`src/rtl/fft_pkg.sv`:
```
// Shared definitions for the FFT stage sequencer: controller state encoding and
// the in-place radix-2 DIT butterfly address and twiddle formulas.
`default_nettype none

package fft_pkg;

  localparam int N_LOG2_DEFAULT = 3;

  typedef enum logic [2:0] {
    IDLE  = 3'd0,
    READ  = 3'd1,
    FIRE  = 3'd2,
    WAIT  = 3'd3,
    WRITE = 3'd4,
    DONE  = 3'd5
  } fft_state_t;

  // Butterfly k of a stage pairs samples half = 2**stage apart, grouped in blocks of 2*half.
  function automatic int bf_addr_a(input int stage, input int k);
    int half;
    half = 1 << stage;
    return ((k >> stage) << (stage + 1)) + (k & (half - 1));
  endfunction

  function automatic int bf_addr_b(input int stage, input int k);
    return bf_addr_a(stage, k) + (1 << stage);
  endfunction

  function automatic int bf_tw_idx(input int n_log2, input int stage, input int k);
    return (k & ((1 << stage) - 1)) << (n_log2 - 1 - stage);
  endfunction

endpackage

`default_nettype wire

```
`src/rtl/fft_addr_gen.sv`:
```
// Combinational operand address and twiddle index generator for one butterfly.
`default_nettype none

module fft_addr_gen
  import fft_pkg::*;
#(
  parameter int N_LOG2 = N_LOG2_DEFAULT,
  parameter int SW     = $clog2(N_LOG2)
) (
  input  logic [SW-1:0]     stage,
  input  logic [N_LOG2-2:0] k,
  output logic [N_LOG2-1:0] addr_a,
  output logic [N_LOG2-1:0] addr_b,
  output logic [N_LOG2-2:0] tw_idx
);

  always_comb begin
    int s_i;
    int k_i;
    s_i    = int'(stage);
    k_i    = int'(k);
    addr_a = N_LOG2'(bf_addr_a(s_i, k_i));
    addr_b = N_LOG2'(bf_addr_b(s_i, k_i));
    tw_idx = (N_LOG2 - 1)'(bf_tw_idx(N_LOG2, s_i, k_i));
  end

endmodule

`default_nettype wire

```
`src/rtl/fft_stage_sequencer.sv`:
```
// Control sequencer for an in-place radix-2 DIT FFT: walks every butterfly of
// every stage through READ/FIRE/WAIT/WRITE with a WAIT timeout abort.
`default_nettype none

module fft_stage_sequencer
  import fft_pkg::*;
#(
  parameter int N_LOG2  = N_LOG2_DEFAULT,
  parameter int TIMEOUT = 255
) (
  input  logic                       Clock,
  input  logic                       nReset,
  input  logic                       start,
  input  logic                       bf_done,
  output logic                       busy,
  output logic                       done,
  output logic                       err,
  output logic                       rd_en,
  output logic                       bf_start,
  output logic                       wr_en,
  output logic [N_LOG2-1:0]          addr_a,
  output logic [N_LOG2-1:0]          addr_b,
  output logic [N_LOG2-2:0]          tw_idx,
  output logic [$clog2(N_LOG2)-1:0]  stage
);

  localparam int                SW     = $clog2(N_LOG2);
  localparam int                TCW    = $clog2(TIMEOUT + 1);
  localparam logic [N_LOG2-2:0] K_LAST = {(N_LOG2 - 1){1'b1}};
  localparam logic [SW-1:0]     S_LAST = SW'(N_LOG2 - 1);
  localparam logic [TCW-1:0]    T_LAST = TCW'(TIMEOUT - 1);

  fft_state_t          state, state_d;
  logic [N_LOG2-2:0]   k_q;
  logic [SW-1:0]       stage_q;
  logic [TCW-1:0]      tcnt;
  logic                err_q;

  logic                clr_cnt, adv, set_err, clr_err;
  logic                active, last_bf;
  logic [N_LOG2-1:0]   ag_a, ag_b;
  logic [N_LOG2-2:0]   ag_tw;

  assign last_bf = (k_q == K_LAST) && (stage_q == S_LAST);

  always_comb begin
    state_d = state;
    clr_cnt = 1'b0;
    adv     = 1'b0;
    set_err = 1'b0;
    clr_err = 1'b0;
    case (state)
      IDLE: begin
        if (start) begin
          state_d = READ;
          clr_cnt = 1'b1;
          clr_err = 1'b1;
        end
      end
      READ:  state_d = FIRE;
      FIRE:  state_d = WAIT;
      WAIT: begin
        // A result arriving on the expiry cycle still wins over the abort.
        if (bf_done) begin
          state_d = WRITE;
        end else if (tcnt == T_LAST) begin
          state_d = DONE;
          set_err = 1'b1;
          clr_cnt = 1'b1;
        end
      end
      WRITE: begin
        if (last_bf) begin
          state_d = DONE;
          clr_cnt = 1'b1;
        end else begin
          state_d = READ;
          adv     = 1'b1;
        end
      end
      DONE:    state_d = IDLE;
      default: state_d = IDLE;
    endcase
  end

  always_ff @(posedge Clock or negedge nReset) begin
    if (!nReset) begin
      state   <= IDLE;
      k_q     <= '0;
      stage_q <= '0;
      tcnt    <= '0;
      err_q   <= 1'b0;
    end else begin
      state <= state_d;
      if (clr_cnt) begin
        k_q     <= '0;
        stage_q <= '0;
      end else if (adv) begin
        if (k_q == K_LAST) begin
          k_q     <= '0;
          stage_q <= stage_q + 1'b1;
        end else begin
          k_q <= k_q + 1'b1;
        end
      end
      tcnt <= ((state == WAIT) && (state_d == WAIT)) ? tcnt + 1'b1 : '0;
      if (set_err) begin
        err_q <= 1'b1;
      end else if (clr_err) begin
        err_q <= 1'b0;
      end
    end
  end

  fft_addr_gen #(
    .N_LOG2 (N_LOG2),
    .SW     (SW)
  ) u_addr_gen (
    .stage  (stage_q),
    .k      (k_q),
    .addr_a (ag_a),
    .addr_b (ag_b),
    .tw_idx (ag_tw)
  );

  assign active   = (state == READ) || (state == FIRE) || (state == WAIT) || (state == WRITE);
  assign busy     = (state != IDLE);
  assign done     = (state == DONE);
  assign rd_en    = (state == READ);
  assign bf_start = (state == FIRE);
  assign wr_en    = (state == WRITE);
  assign err      = err_q;
  // Address bus is held at zero whenever no butterfly is in flight.
  assign addr_a   = active ? ag_a    : '0;
  assign addr_b   = active ? ag_b    : '0;
  assign tw_idx   = active ? ag_tw   : '0;
  assign stage    = active ? stage_q : '0;

endmodule

`default_nettype wire

```
`config.mk`:
```
export PLATFORM = ihp-sg13g2
export DESIGN_NAME = fft_stage_sequencer
export DESIGN_NICKNAME = d
export VERILOG_FILES = /design/src/rtl/fft_pkg.sv /design/src/rtl/fft_addr_gen.sv /design/src/rtl/fft_stage_sequencer.sv
export SDC_FILE = /design/constraint.sdc
export NUM_CORES = 1
export LEC_CHECK = 0
export BUFFER_PORTS_ARGS = -buffer_cell sg13g2_buf_2
export CAP_MARGIN = 15
export CORE_AREA = 18 18 81 84
export CTS_BUF_LIST = sg13g2_buf_4 sg13g2_buf_8
export CTS_CLUSTER_DIAMETER = 60
export DETAILED_ROUTE_END_ITERATION = 7
export DIE_AREA = 0 0 99 102
export GPL_ROUTABILITY_DRIVEN = 0
export GPL_TIMING_DRIVEN = 0
export SLEW_MARGIN = 40
export SYNTH_ARGS = -nofsm -noshare
export SYNTH_HDL_FRONTEND = slang
export SYNTH_SLANG_ARGS = --single-unit
```
`constraint.sdc`:
```
create_clock -name Clock -period 1.3 [get_ports Clock]
set_input_delay 0.065 -clock Clock [delete_from_list [all_inputs] [get_ports Clock]]
set_output_delay 0.065 -clock Clock [all_outputs]
set_load 0.005 [all_outputs]
```
After elaboration in Yosys (flattened, before gate mapping)

Index checks and enable logic that the tools add are counted.

Register bits: 16
Bits in latches: 0
Bits in writable memories: 0
ROM bits: 0
Input bits: 4
Word-level logic and storage cells: 65
Memories kept: 0

Add/sub/neg operators: 8
$mul: 0
Divide/modulo/power cells: 0
Order comparisons: 0
Eq/ne operators: 9
Shift operators: 4
Muxes and demuxes: 27
Bitwise operators: 1
Reductions and logical operators: 11

Operator list:

| operator              | count |
|---|---|
| $and 3x32->32         | 1 |
| $shl 1x2->32 const A  | 1 |
| $shl 32x32->2         | 1 |
| $shl 32x32->3         | 1 |
| $shr 2x2->32          | 1 |
| $sub 32x2->32 const B | 1 |
| $mux 3                | 6 |
| $mux 2                | 8 |
| $pmux 3 s5            | 1 |
| $mux 1                | 10 |
| $eq 3x2->1 const B    | 3 |
| $add 8x1->8 const B   | 1 |
| $eq 8x8->1 const B    | 1 |
| $mux 8                | 1 |
| $add 3x3->3           | 2 |
| $eq 3x3->1 const B    | 2 |
| $reduce_bool 2->1     | 3 |
| $add 2x1->2 const B   | 2 |
| $eq 2x2->1 const B    | 2 |
| $add 2x1->3 const B   | 1 |
| $eq 3x1->1 const B    | 1 |
| $logic_not 3->1       | 1 |
| $logic_or 1x1->1      | 3 |
| $pmux 1 s3            | 1 |
| 4 further kinds       | 5 |

Depth between registers and ports, before layout

Gate-level depths: netlist of the first run.

Depth in word-level cells: 7
Mapped depth: 5

By module

From an unflattened synthesis of the first run, not the netlist that was laid out.

Cells, all modules: 108
Area total of the unflattened synthesis: 1671.0 sq um

By module, submodules not included:

| module              | times used | cells each | area each (sq um) | sequential area each (sq um) |
|---|---|---|---|---|
| fft_stage_sequencer | 1          | 93         | 1524.0            | 783.8 |
| fft_addr_gen        | 1          | 15         | 147.0             | 0.0 |

Least setup slack after synthesis of the first run

No wires, ideal clock.

Path kind: reg-to-reg
Start point: reg state[2]
End point: reg stage_q[0]
Setup time: 117 ps
Arrival: 837 ps
Required time: 1183 ps
Setup slack: 346 ps
Cell stages (with the launch flop): 5
Cell sequence: dfrbpq_1 -> nor2b_2 -> nand4_1 -> mux2_1 -> and2_1

Longest elaborated chain between the ends: 4

RTL lines:

| element                                  | line                       | RTL |
|---|---|---|
| start, declared                          | fft_stage_sequencer.sv:33  | `fft_state_t state, state_d;` |
| start signal, assigned                   | fft_stage_sequencer.sv:94  | `state <= state_d;` |
| $eq 3x3->1, or another cell as far along | fft_stage_sequencer.sv:52  | `case (state)` |
| $pmux 1 s3 or $mux 1 (tied branches)     | fft_stage_sequencer.sv:52  |  |
| $reduce_bool 2->1 (no line)              | -                          |  |
| $reduce_and 2->1 (no line)               | -                          |  |
| end signal, assigned                     | fft_stage_sequencer.sv:101 | `stage_q <= stage_q + 1'b1;` |
| end, declared                            | fft_stage_sequencer.sv:35  | `logic [SW-1:0] stage_q;` |

Parallel ways exist; a longest one is shown, timed or not.
A chain may end at the register's enable or synchronous reset.

Final worst setup path of the first run

Start point: reg tcnt[4]
End point: reg state[1]

Longest elaborated chain between the ends: 4

RTL lines:

| element                | line                       | RTL |
|---|---|---|
| start, declared        | fft_stage_sequencer.sv:36  | `logic [TCW-1:0] tcnt;` |
| start signal, assigned | fft_stage_sequencer.sv:106 | `tcnt <= ((state == WAIT) && (state_d == WAIT)) ? tcnt + 1'b1 : '0;` |
| $eq 8x8->1             | fft_stage_sequencer.sv:66  | `end else if (tcnt == T_LAST) begin` |
| $mux 3                 | fft_stage_sequencer.sv:66  |  |
| $mux 3                 | fft_stage_sequencer.sv:64  | `if (bf_done) begin` |
| $pmux 3 s5             | fft_stage_sequencer.sv:52  |  |
| named net state_d[1]   | fft_stage_sequencer.sv:33  |  |

The timed path passes the listed nets, and every way through them passes these cells.

==> results of run 1 <==
[worst paths after layout]
check                           endpoint  slack (ns)  depth (start not counted)
worst max-delay path            state[1]        0.15                          6
worst min-delay path            state[2]        0.06                          1
worst max register to register  state[1]        0.15                          6
worst min register to register       err        0.32                          1
max in group asynchronous        tcnt[1]        0.70                          3
min in group Clock              state[2]        0.12                          3
[power by group]
part           internal (mW)  switching [mW]
clock network          0.141           0.111
registers              0.758          0.0667
logic                  0.171           0.192
[logic make-up after synthesis]
family,synth area share [%]
simple gates,32.54
compound gates,4.677
mux,2.176
flops,47.01
buf+inv,4.897
xor+xnor,8.705
[synth_stat cells]
| master | instances | area, um^2 |
|---|---|---|
| nand3_1 | 4 | 36.29 |
| a22oi_1 | 1 | 10.85 |
| mux2_1 | 2 | 36.29 |
| nand4_1 | 4 | 43.55 |
| nor2b_2 | 1 | 12.70 |
| nor2b_1 | 3 | 27.22 |
| nor2_1 | 16 | 116.1 |
| buf_2 | 1 | 9.072 |
| dfrbpq_1 | 16 | 783.8 |
| nand2_1 | 7 | 50.80 |
| nand3b_1 | 3 | 38.10 |
| o21ai_1 | 3 | 27.22 |
| buf_8 | 1 | 23.59 |
| and4_1 | 1 | 14.52 |
| xnor2_1 | 5 | 72.58 |
| a21o_1 | 1 | 12.70 |
| inv_1 | 7 | 38.10 |
| or3_2 | 1 | 14.52 |
| nor4_2 | 2 | 43.55 |
| nand2b_1 | 3 | 27.22 |
| a21oi_1 | 3 | 27.22 |
| xor2_1 | 5 | 72.58 |
| inv_4 | 1 | 10.89 |
| and2_1 | 9 | 81.65 |
| nor3_1 | 4 | 36.29 |
[sequential cells by signal (all words and copies together) (netlist names)]
name,count
err,1
k_q,2
stage_q,2
state,3
tcnt,8
[worst max-delay path: cells and delay by family (launching register included)]
family                 cells  cell delay [ns]
buffers and inverters      2             0.23
flip-flops                 1             0.23
AND/OR/NAND/NOR            4             0.58
[per-stage QoR]
| step | cells | setup WS, ns | utilization [%] | cell area [um^2] |
|---|---|---|---|---|
| finish | 133 | 0.1455 | 48.60 | 1949 |
| global route | 133 | 0.03939 | 48.60 | 1949 |
| CTS | 133 | 0.1275 | 48.60 | 1949 |
| detailed placement | 128 | 0.1365 | 46.79 | 1876 |
| global placement | 123 | 0.2387 | 45.88 | 1840 |
| floorplan | 104 | 0.3462 | - | 1667 |
[cells in the final DEF (no fill, tap or decap), types with 4 or more instances in the layout]
cell type  instances
nor2_1            16
buf_4              5
and2_1             9
xnor2_1            5
xor2_1             5
buf_1              5
nor3_1             4
buf_2             20
nand3_1            4
nand4_1            4
dfrbpq_1          16
nand2_1            7
inv_1              7
[cell type report]
type	instances	share of cell area, %
multi-input cells	78	41.15
flip-flops and latches	16	40.22
repair buffers	24	10.71
clock buffers	5	3.724
inverters	8	2.514
plain buffers	2	1.676
[layer usage]
metal | GRT usage (%) | up-vias
Metal1 | - | 423
Metal2 | 12.13 | 342
Metal3 | 6.726 | 15
Metal4 | 0 | 0
Metal5 | 0 | -
==> results.py, run 1 <==
metrics = {
    "run_status": {
        "status": "complete, no violations",
    },
    "clocking": {
        "clock_path_buffers": 2,
        "post-cts-setup-buffers": 0,
        "cts_made_buffers": 5,
        "root_buffer": "buf_4",
        "cts_sinks": 16,
        "clk_pin_slew_worst_paths_ns": 0.04,
        "clkLatencyLatePin_ns": 0.18,
        "cts.repair.resized": 0,
        "cts_tree": "built",
        "postCtsHoldBufs": 0,
        "htree_num_levels": 2,
    },
    "final_layout": {
        "multi_input_area_um2": 802.0,
        "drive_gt1_share_pct": 23.31,
        "fill_cells": 252,
        "layout.area.seq_um2": 783.8,
        "antennaDiodeCount": 0,
        "final_nets": 139,
        "area_delta_synth_final_pct": 16.87,
    },
    "routing": {
        "drc": 0,
        "drt.antenna.violating_nets": 0,
        "dr.max_layer_used": "Metal4",
        "wl_metal2_um": 1614,
        "finalWirelength_um": 2923,
        "via_per_inst": 5.865,
        "first_iter_violations": 46,
        "wl_metal4_um": 33,
        "wl_per_cell_um": 21.98,
        "first_pass_iters": 4,
        "dr_wl_metal3_um": 1275,
        "vias": 780,
    },
    "timing": {
        "slew_headroom_pct": 90.60,
        "grt_setup_unrepaired": "no",
        "fin_skew_ns": 0.005079,
        "setup_violations": 0,
        "fin_crit_ns": 1.155,
        "finalMaxSlewViolations": 0,
        "fmax_mhz": 866.2,
        "hold_ws_ns": 0.06100,
        "drv_fanout": 0,
        "setup_tns_ns": 0,
        "tightest_slew_ns": 0.2357,
        "min_period_over_period_pct": 88.81,
        "finalHoldViolCount": 0,
    },
    "worst_setup_path": {
        "cp_data_arrival_time_ns": 1.22,
        "startpoint_type": "flip-flop",
        "crit_path_max_incr_delay_ns": 0.23,
        "crit_path_end_kind": "flip-flop",
        "slowest_stage": "dfrbpq_1",
        "r2r_start": "tcnt[4]",
        "critPathRequiredTime_ns": 1.36,
        "startpoint": "tcnt[4]",
        "cp_cell_sequence": "nand4_1 > nor4_2 > nand2b_1 > buf_2 > buf_1 > nand3b_1",
        "crit_type": "flip-flop to flip-flop",
        "crit_fanout": 8,
    },
    "global_route": {
        "grtUsageTotal_pct": 4.579,
        "grt_overflow": 0,
        "grt_first_pass_wirelength_um": 4903,
        "antenna_found_initial": 0,
        "grt_max_degree": 9,
        "grt_pass1_vias": 801,
    },
    "logic_synthesis": {
        "synth_area_um2": 1667,
        "yosysUniqueCellTypes": 25,
        "syn_nets": 108,
        "ys_seq_area_share_pct": 47.01,
        "yosys_warnings": 1,
        "ys_ff_latch": 16,
        "synthCells": 104,
        "synth_area_per_cell_um2": 16.03,
    },
    "floorplanning": {
        "die_x_um": 99,
        "row_count": 17,
        "die_area_um2": 10100,
        "pin_count": 20,
        "initial_utilization_pct": 41.58,
        "coreArea_um2": 4010,
        "die_y_um": 102,
        "tap_cells": 0,
    },
    "min_path": {
        "hold_class": "input pin to asynchronous set/reset pin",
    },
    "place": {
        "portBuffers": 19,
        "dp_hpwl_um": 2274,
    },
    "power_and_ir_drop": {
        "cellLeakagePower_nw": 135.7,
        "total_power_mw": 1.439,
        "powerDensity_nw_per_um2": 738.4,
        "irDropWorstVdd_mv": 5.010,
    },
    "flow_run": {
        "cap_violations": 0,
    },
}
Power figures use the tool's default switching activity.
==> inputs of run 2 (changes only) <==
--- a/config.mk
+++ b/config.mk
@@ -8,7 +8,6 @@
 export BUFFER_PORTS_ARGS = -buffer_cell sg13g2_buf_2
 export CAP_MARGIN = 15
 export CORE_AREA = 18 18 81 84
-export CTS_BUF_LIST = sg13g2_buf_4 sg13g2_buf_8
 export CTS_CLUSTER_DIAMETER = 60
 export DETAILED_ROUTE_END_ITERATION = 7
 export DIE_AREA = 0 0 99 102
==> run 2 against run 1 <==
Power decreased by 4.9%; largest power group unchanged; count of clock-buffer cells in the layout stayed put; combinational power is essentially flat; clock skew grew 0.0036 ns; sequential power hardly changed; design area fell by 1.4%; clock power down 27%; sequential cell count did not move.
==> results.py, run 2 (synthesis gave the netlist of run 1 again) <==
metrics = {
    "run_status": {
        "status": "complete, no violations",
    },
    "clocking": {
        "cts_tree": "built",
        "htree_num_levels": 2,
        "postCtsHoldBufs": 0,
        "clk_pin_slew_worst_paths_ns": 0.05,
        "clock_path_buffers": 2,
        "cts_made_buffers": 5,
        "root_buffer": "buf_2",
        "cts.repair.resized": 0,
        "post-cts-setup-buffers": 0,
        "clkLatencyLatePin_ns": 0.18,
        "cts_sinks": 16,
    },
    "final_layout": {
        "finish.instance_area_um2": 1921,
        "largest_register_ffs": 8,
        "final_common_cell": "buf_2",
        "drive_gt1_share_pct": 23.31,
        "final_util_pct": 47.92,
        "final_nets": 139,
        "area_delta_synth_final_pct": 15.23,
        "reg_top3": "tcnt: 8 flops, state: 3 flops",
        "fin_cells": 133,
        "antennaDiodeCount": 0,
        "mostFrequentLayoutCells": "25 x buf_2, 16 x nor2_1, 16 x dfrbpq_1, 9 x and2_1",
        "top_register": "tcnt",
        "fill_cells": 252,
    },
    "timing": {
        "hold_ws_ns": 0.05867,
        "fmax_mhz": 862.0,
        "finalHoldViolCount": 0,
        "slew_headroom_pct": 90.59,
        "finalMaxSlewViolations": 0,
        "fin_crit_ns": 1.160,
        "grt_setup_unrepaired": "no",
        "setup_tns_ns": 0,
        "setup_violations": 0,
        "min_period_over_period_pct": 89.24,
        "setup_ws_ns": 0.1399,
        "tightest_slew_ns": 0.2361,
        "fin_skew_ns": 0.008652,
        "drv_fanout": 0,
    },
    "power_and_ir_drop": {
        "total_power_mw": 1.369,
        "powerDensity_nw_per_um2": 712.4,
        "cellLeakagePower_nw": 136.9,
        "irDropWorstVdd_mv": 5.007,
    },
    "worst_setup_path": {
        "r2r_end": "state[1]",
        "cp_data_arrival_time_ns": 1.23,
        "r2r_slack_ns": 0.14,
        "r2r_start": "tcnt[5]",
        "crit_path_max_incr_delay_ns": 0.22,
        "crit_fanout": 8,
        "crit_type": "flip-flop to flip-flop",
        "critPathRequiredTime_ns": 1.37,
        "crit_path_end_kind": "flip-flop",
        "startpoint_type": "flip-flop",
        "slowest_stage": "dfrbpq_1",
        "rr_worst_depth": 6,
        "cp_cell_sequence": "nand4_1 > nor4_2 > nand2b_1 > buf_2 > buf_1 > nand3b_1",
    },
    "global_route": {
        "antenna_found_initial": 0,
        "top_usage_layer": "Metal2",
        "grt_max_degree": 9,
        "use_metal4_pct": 0,
        "grt_pass1_vias": 801,
        "use_metal3_pct": 7.061,
        "grtUsageTotal_pct": 4.579,
        "grt_first_pass_wirelength_um": 4910,
        "grt_use_metal2_pct": 11.71,
        "grt_overflow": 0,
    },
    "flow_run": {
        "cap_violations": 0,
    },
    "floorplanning": {
        "die_x_um": 99,
        "die_y_um": 102,
        "tap_cells": 0,
        "pin_count": 20,
        "coreArea_um2": 4010,
        "die_area_um2": 10100,
        "initial_utilization_pct": 41.58,
        "row_count": 17,
    },
    "routing": {
        "via_per_inst": 5.752,
        "finalWirelength_um": 2944,
        "wl_per_cell_um": 22.14,
        "vias": 765,
        "first_iter_violations": 32,
        "drt.antenna.violating_nets": 0,
        "drc": 0,
        "first_pass_iters": 2,
    },
    "place": {
        "dpl_worst_slack_ns": 0.1365,
        "dp_hpwl_um": 2274,
        "portBuffers": 19,
        "dp.cells": 128,
        "placed_area_um2": 1876,
    },
    "min_path": {
        "hold_class": "input pin to asynchronous set/reset pin",
    },
}
==> run 2: cell types whose count changed in the layout (fill, tap and decap cells not counted) <==
cell / before / now
buf_2: 20 / 25
buf_4: 5 / 0
==> run 2: how the worst max path moves through the flow <==
stage | from | endpoint | slack (ns)
CTS | tcnt[5] | state[1] | 0.13
finish | tcnt[5] | state[1] | 0.14
global placement | state[2] | stage_q[0] | 0.24
detailed placement | tcnt[5] | state[1] | 0.14
floorplan | state[2] | stage_q[0] | 0.35
global route | tcnt[5] | state[1] | 0.04
==> run 2: report_power, final <==
part / switching [mW] / total [mW] / internal, mW
combinational: 0.192 / 0.363 / 0.171
sequential: 0.0680 / 0.823 / 0.755
clock: 0.107 / 0.183 / 0.0761
total: 0.367 / 1.37 / 1.00
==> run 2: cell type report <==
type	instances	area [um^2]	share of cell area (%)
Multi-Input combinational cell	78	802.0	41.74
Sequential cell	16	783.8	40.79
Timing Repair Buffer	24	208.7	10.86
Inverter	8	48.99	2.550
Clock buffer	5	45.36	2.361
Buffer	2	32.66	1.700
==> run 2: worst max-delay path, delay by kind of cell, from the launching register on <==
| family | cells | cell delay [ns] |
|---|---|---|
| buf+inv | 2 | 0.24 |
| simple gates | 4 | 0.59 |
| flops | 1 | 0.22 |
==> run 2: layer usage <==
metal | wire length (um) | up-vias
Metal5 | 0 | -
Metal3 | 1302 | 7
Metal4 | 22 | 0
Metal2 | 1619 | 339
Metal1 | - | 419
==> inputs of run 3 (changes only) <==
--- a/config.mk
+++ b/config.mk
@@ -13,7 +13,9 @@
 export DIE_AREA = 0 0 99 102
 export GPL_ROUTABILITY_DRIVEN = 0
 export GPL_TIMING_DRIVEN = 0
+export PLACE_DENSITY = 0.65
 export SLEW_MARGIN = 40
 export SYNTH_ARGS = -nofsm -noshare
 export SYNTH_HDL_FRONTEND = slang
+export SYNTH_HIERARCHICAL = 1
 export SYNTH_SLANG_ARGS = --single-unit
==> run 3 against run 2 <==
Power is 0.44% higher; critical path type is now flip-flop to primary output; critical endpoint is now tw_idx[0]; maximum frequency is 5.1% higher; first-iteration DRC count is 78% lower.
==> results.py, run 3 <==
metrics = {
    "routing": {
        "first_iter_violations": 7,
        "via_per_inst": 5.338,
        "drc": 0,
        "wl_metal4_um": 2,
        "wl_per_cell_um": 19.82,
        "first_pass_iters": 4,
        "dr_wl_metal3_um": 1211,
        "vias": 742,
        "wl_metal2_um": 1541,
        "finalWirelength_um": 2755,
        "drt.antenna.violating_nets": 0,
    },
    "timing": {
        "setup_violations": 0,
        "fin_skew_ns": 0.007889,
        "fin_crit_ns": 1.104,
        "finalHoldViolCount": 0,
        "setup_tns_ns": 0,
        "grt_setup_unrepaired": "no",
        "tightest_slew_ns": 0.2352,
        "min_period_over_period_pct": 84.92,
        "finalMaxSlewViolations": 0,
        "slew_headroom_pct": 90.62,
        "fmax_mhz": 905.8,
        "drv_fanout": 0,
        "hold_ws_ns": 0.05569,
    },
    "clocking": {
        "htree_num_levels": 2,
        "clock_path_buffers": 2,
        "cts_made_buffers": 5,
        "clkLatencyLatePin_ns": 0.19,
        "cts_tree": "built",
        "clk_pin_slew_worst_paths_ns": 0.05,
        "root_buffer": "buf_2",
        "cts_sinks": 16,
        "postCtsHoldBufs": 0,
    },
    "floorplanning": {
        "coreArea_um2": 4010,
        "die_x_um": 99,
        "pin_count": 20,
        "tap_cells": 0,
        "initial_utilization_pct": 41.67,
        "row_count": 17,
        "die_y_um": 102,
        "die_area_um2": 10100,
    },
    "final_layout": {
        "area_delta_synth_final_pct": 16.50,
        "layout.area.seq_um2": 783.8,
        "antennaDiodeCount": 0,
        "final_util_pct": 48.55,
        "fill_cells": 258,
        "drive_gt1_share_pct": 23.02,
        "largest_register_ffs": 8,
        "multi_input_area_um2": 840.1,
        "final_common_cell": "buf_2",
        "reg_top3": "tcnt: 8 flops, state: 3 flops",
        "top_register": "tcnt",
        "final_nets": 145,
        "mostFrequentLayoutCells": "24 x buf_2, 16 x and2_1, 16 x dfrbpq_1, 15 x nor2_1, 10 x inv_1",
    },
    "place": {
        "portBuffers": 19,
        "dp_hpwl_um": 2143,
    },
    "worst_setup_path": {
        "crit_type": "flip-flop to primary output",
        "crit_fanout": 8,
        "crit_path_end_kind": "primary output",
        "startpoint_type": "flip-flop",
        "critPathRequiredTime_ns": 1.24,
        "crit_path_max_incr_delay_ns": 0.25,
        "cp_data_arrival_time_ns": 1.04,
        "slowest_stage": "dfrbpq_1",
        "cp_cell_sequence": "o21ai_1 > nor2b_2 > buf_1 > and2_1 > buf_2",
    },
    "global_route": {
        "grt_overflow": 0,
        "grt_pass1_vias": 776,
        "grt_max_degree": 9,
        "grtUsageTotal_pct": 4.307,
        "antenna_found_initial": 0,
        "grt_first_pass_wirelength_um": 4636,
    },
    "logic_synthesis": {
        "synth_top_area_cell": "dfrbpq_1",
        "yosysUniqueCellTypes": 23,
        "ys_seq_area_share_pct": 46.91,
        "synthTopCellsByCount": "16 x and2_1, 16 x dfrbpq_1, 15 x nor2_1",
        "synth_area_um2": 1671,
        "yosys_warnings": 4,
        "synthCells": 108,
        "synth_area_per_cell_um2": 15.47,
        "synth_area_leaders": "dfrbpq_1 47%, and2_1 8.7%, nor2_1 6.5%, xnor2_1 5.2%, nand3b_1 3.8%",
        "ys_ff_latch": 16,
        "synth_top_area_share_pct": 46.91,
        "syn_nets": 112,
        "synthFlopType": "dfrbpq_1",
    },
    "power_and_ir_drop": {
        "switchingPower_mw": 0.3528,
        "powerDensity_nw_per_um2": 706.2,
        "combPwrFrac_pct": 26.5,
        "clockPowerShare_pct": 13.2,
        "irDropWorstVdd_mv": 4.525,
        "pwr-share-seq_pct": 60.3,
        "p_int_mw": 1.022,
        "switching_share_pct": 25.66,
        "cellLeakagePower_nw": 134.3,
    },
    "flow_run": {
        "cap_violations": 0,
    },
    "min_path": {
        "hold_class": "input pin to asynchronous set/reset pin",
    },
    "run_status": {
        "status": "complete, no violations",
    },
}
-- run 3: timing repair --
| action | in CTS | in global routing |
|---|---|---|
| endpoints found under the hold margin | 0 | 0 |
| endpoints found under the setup margin | 0 | 8 |
| setup buffers | 0 | 0 |
| resized for setup | 0 | 1 |
-- run 3: cell type report --
type	count	share of cell area (%)
timing repair buffer	26	11.46
sequential	16	40.26
inverter	10	2.796
clock buffer	5	2.330
multi-input combinational	82	43.15
-- run 3: path summary, 6_finish.rpt --
path                           from  depth (start not counted)         to  slack, ns
setup / recovery           state[0]                          5  tw_idx[0]       0.20
hold / removal               nReset                          1    tcnt[6]       0.06
hold reg to reg                 err                          2        err       0.33
min in group Clock            start                          3   state[0]       0.06
setup reg to reg            tcnt[0]                          5   state[1]       0.24
max in group asynchronous    nReset                          3    tcnt[4]       0.67
-- run 3: per-stage QoR --
| step | instances | area [um^2] | setup slack, ns | power [mW] |
|---|---|---|---|---|
| finish | 139 | 1947 | 0.1961 | 1.375 |
| floorplan | 108 | 1671 | 0.4543 | 1.046 |
| CTS | 139 | 1940 | 0.07359 | 1.386 |
| detailed placement | 134 | 1894 | 0.2482 | 1.205 |
| global placement | 127 | 1843 | 0.3603 | 1.184 |
| global route | 139 | 1947 | 0.07974 | 1.464 |
-- run 3: logic make-up (layout without fill, tap and decap cells) --
logic type / count (synthesis) / after routing / synth area share, %
xor gates and xnor gates: 9 / 9 / 7.818
buffers and inverters: 10 / 41 / 3.257
muxes: 2 / 2 / 2.172
AOI/OAI and AO/OA: 7 / 7 / 4.230
DFF: 16 / 16 / 46.91
and+or+nand+nor: 64 / 64 / 35.62
-- run 3: metal layers --
layer   vias to the layer above  track usage [%]  share of wire [%]
Metal4                        0                0              0.073
Metal3                        2            6.615                 44
Metal2                      316            11.05                 56
Metal5                        -                0                  0
Metal1                      424                -                  -
-- run 3: power groups by stage --
stage	logic (mW)	registers [mW]	clock network, mW
floorplan	0.228	0.818	0
global placement	0.347	0.837	0
detailed placement	0.372	0.834	0
CTS	0.373	0.824	0.188
global route	0.413	0.838	0.213
finish	0.365	0.828	0.182
-- run 3: worst max-delay path, delay by kind of cell (launching register included) --
| family | cells | cell delay (ns) |
|---|---|---|
| simple gates | 2 | 0.27 |
| buf+inv | 2 | 0.22 |
| compound gates | 1 | 0.11 |
| flops | 1 | 0.25 |
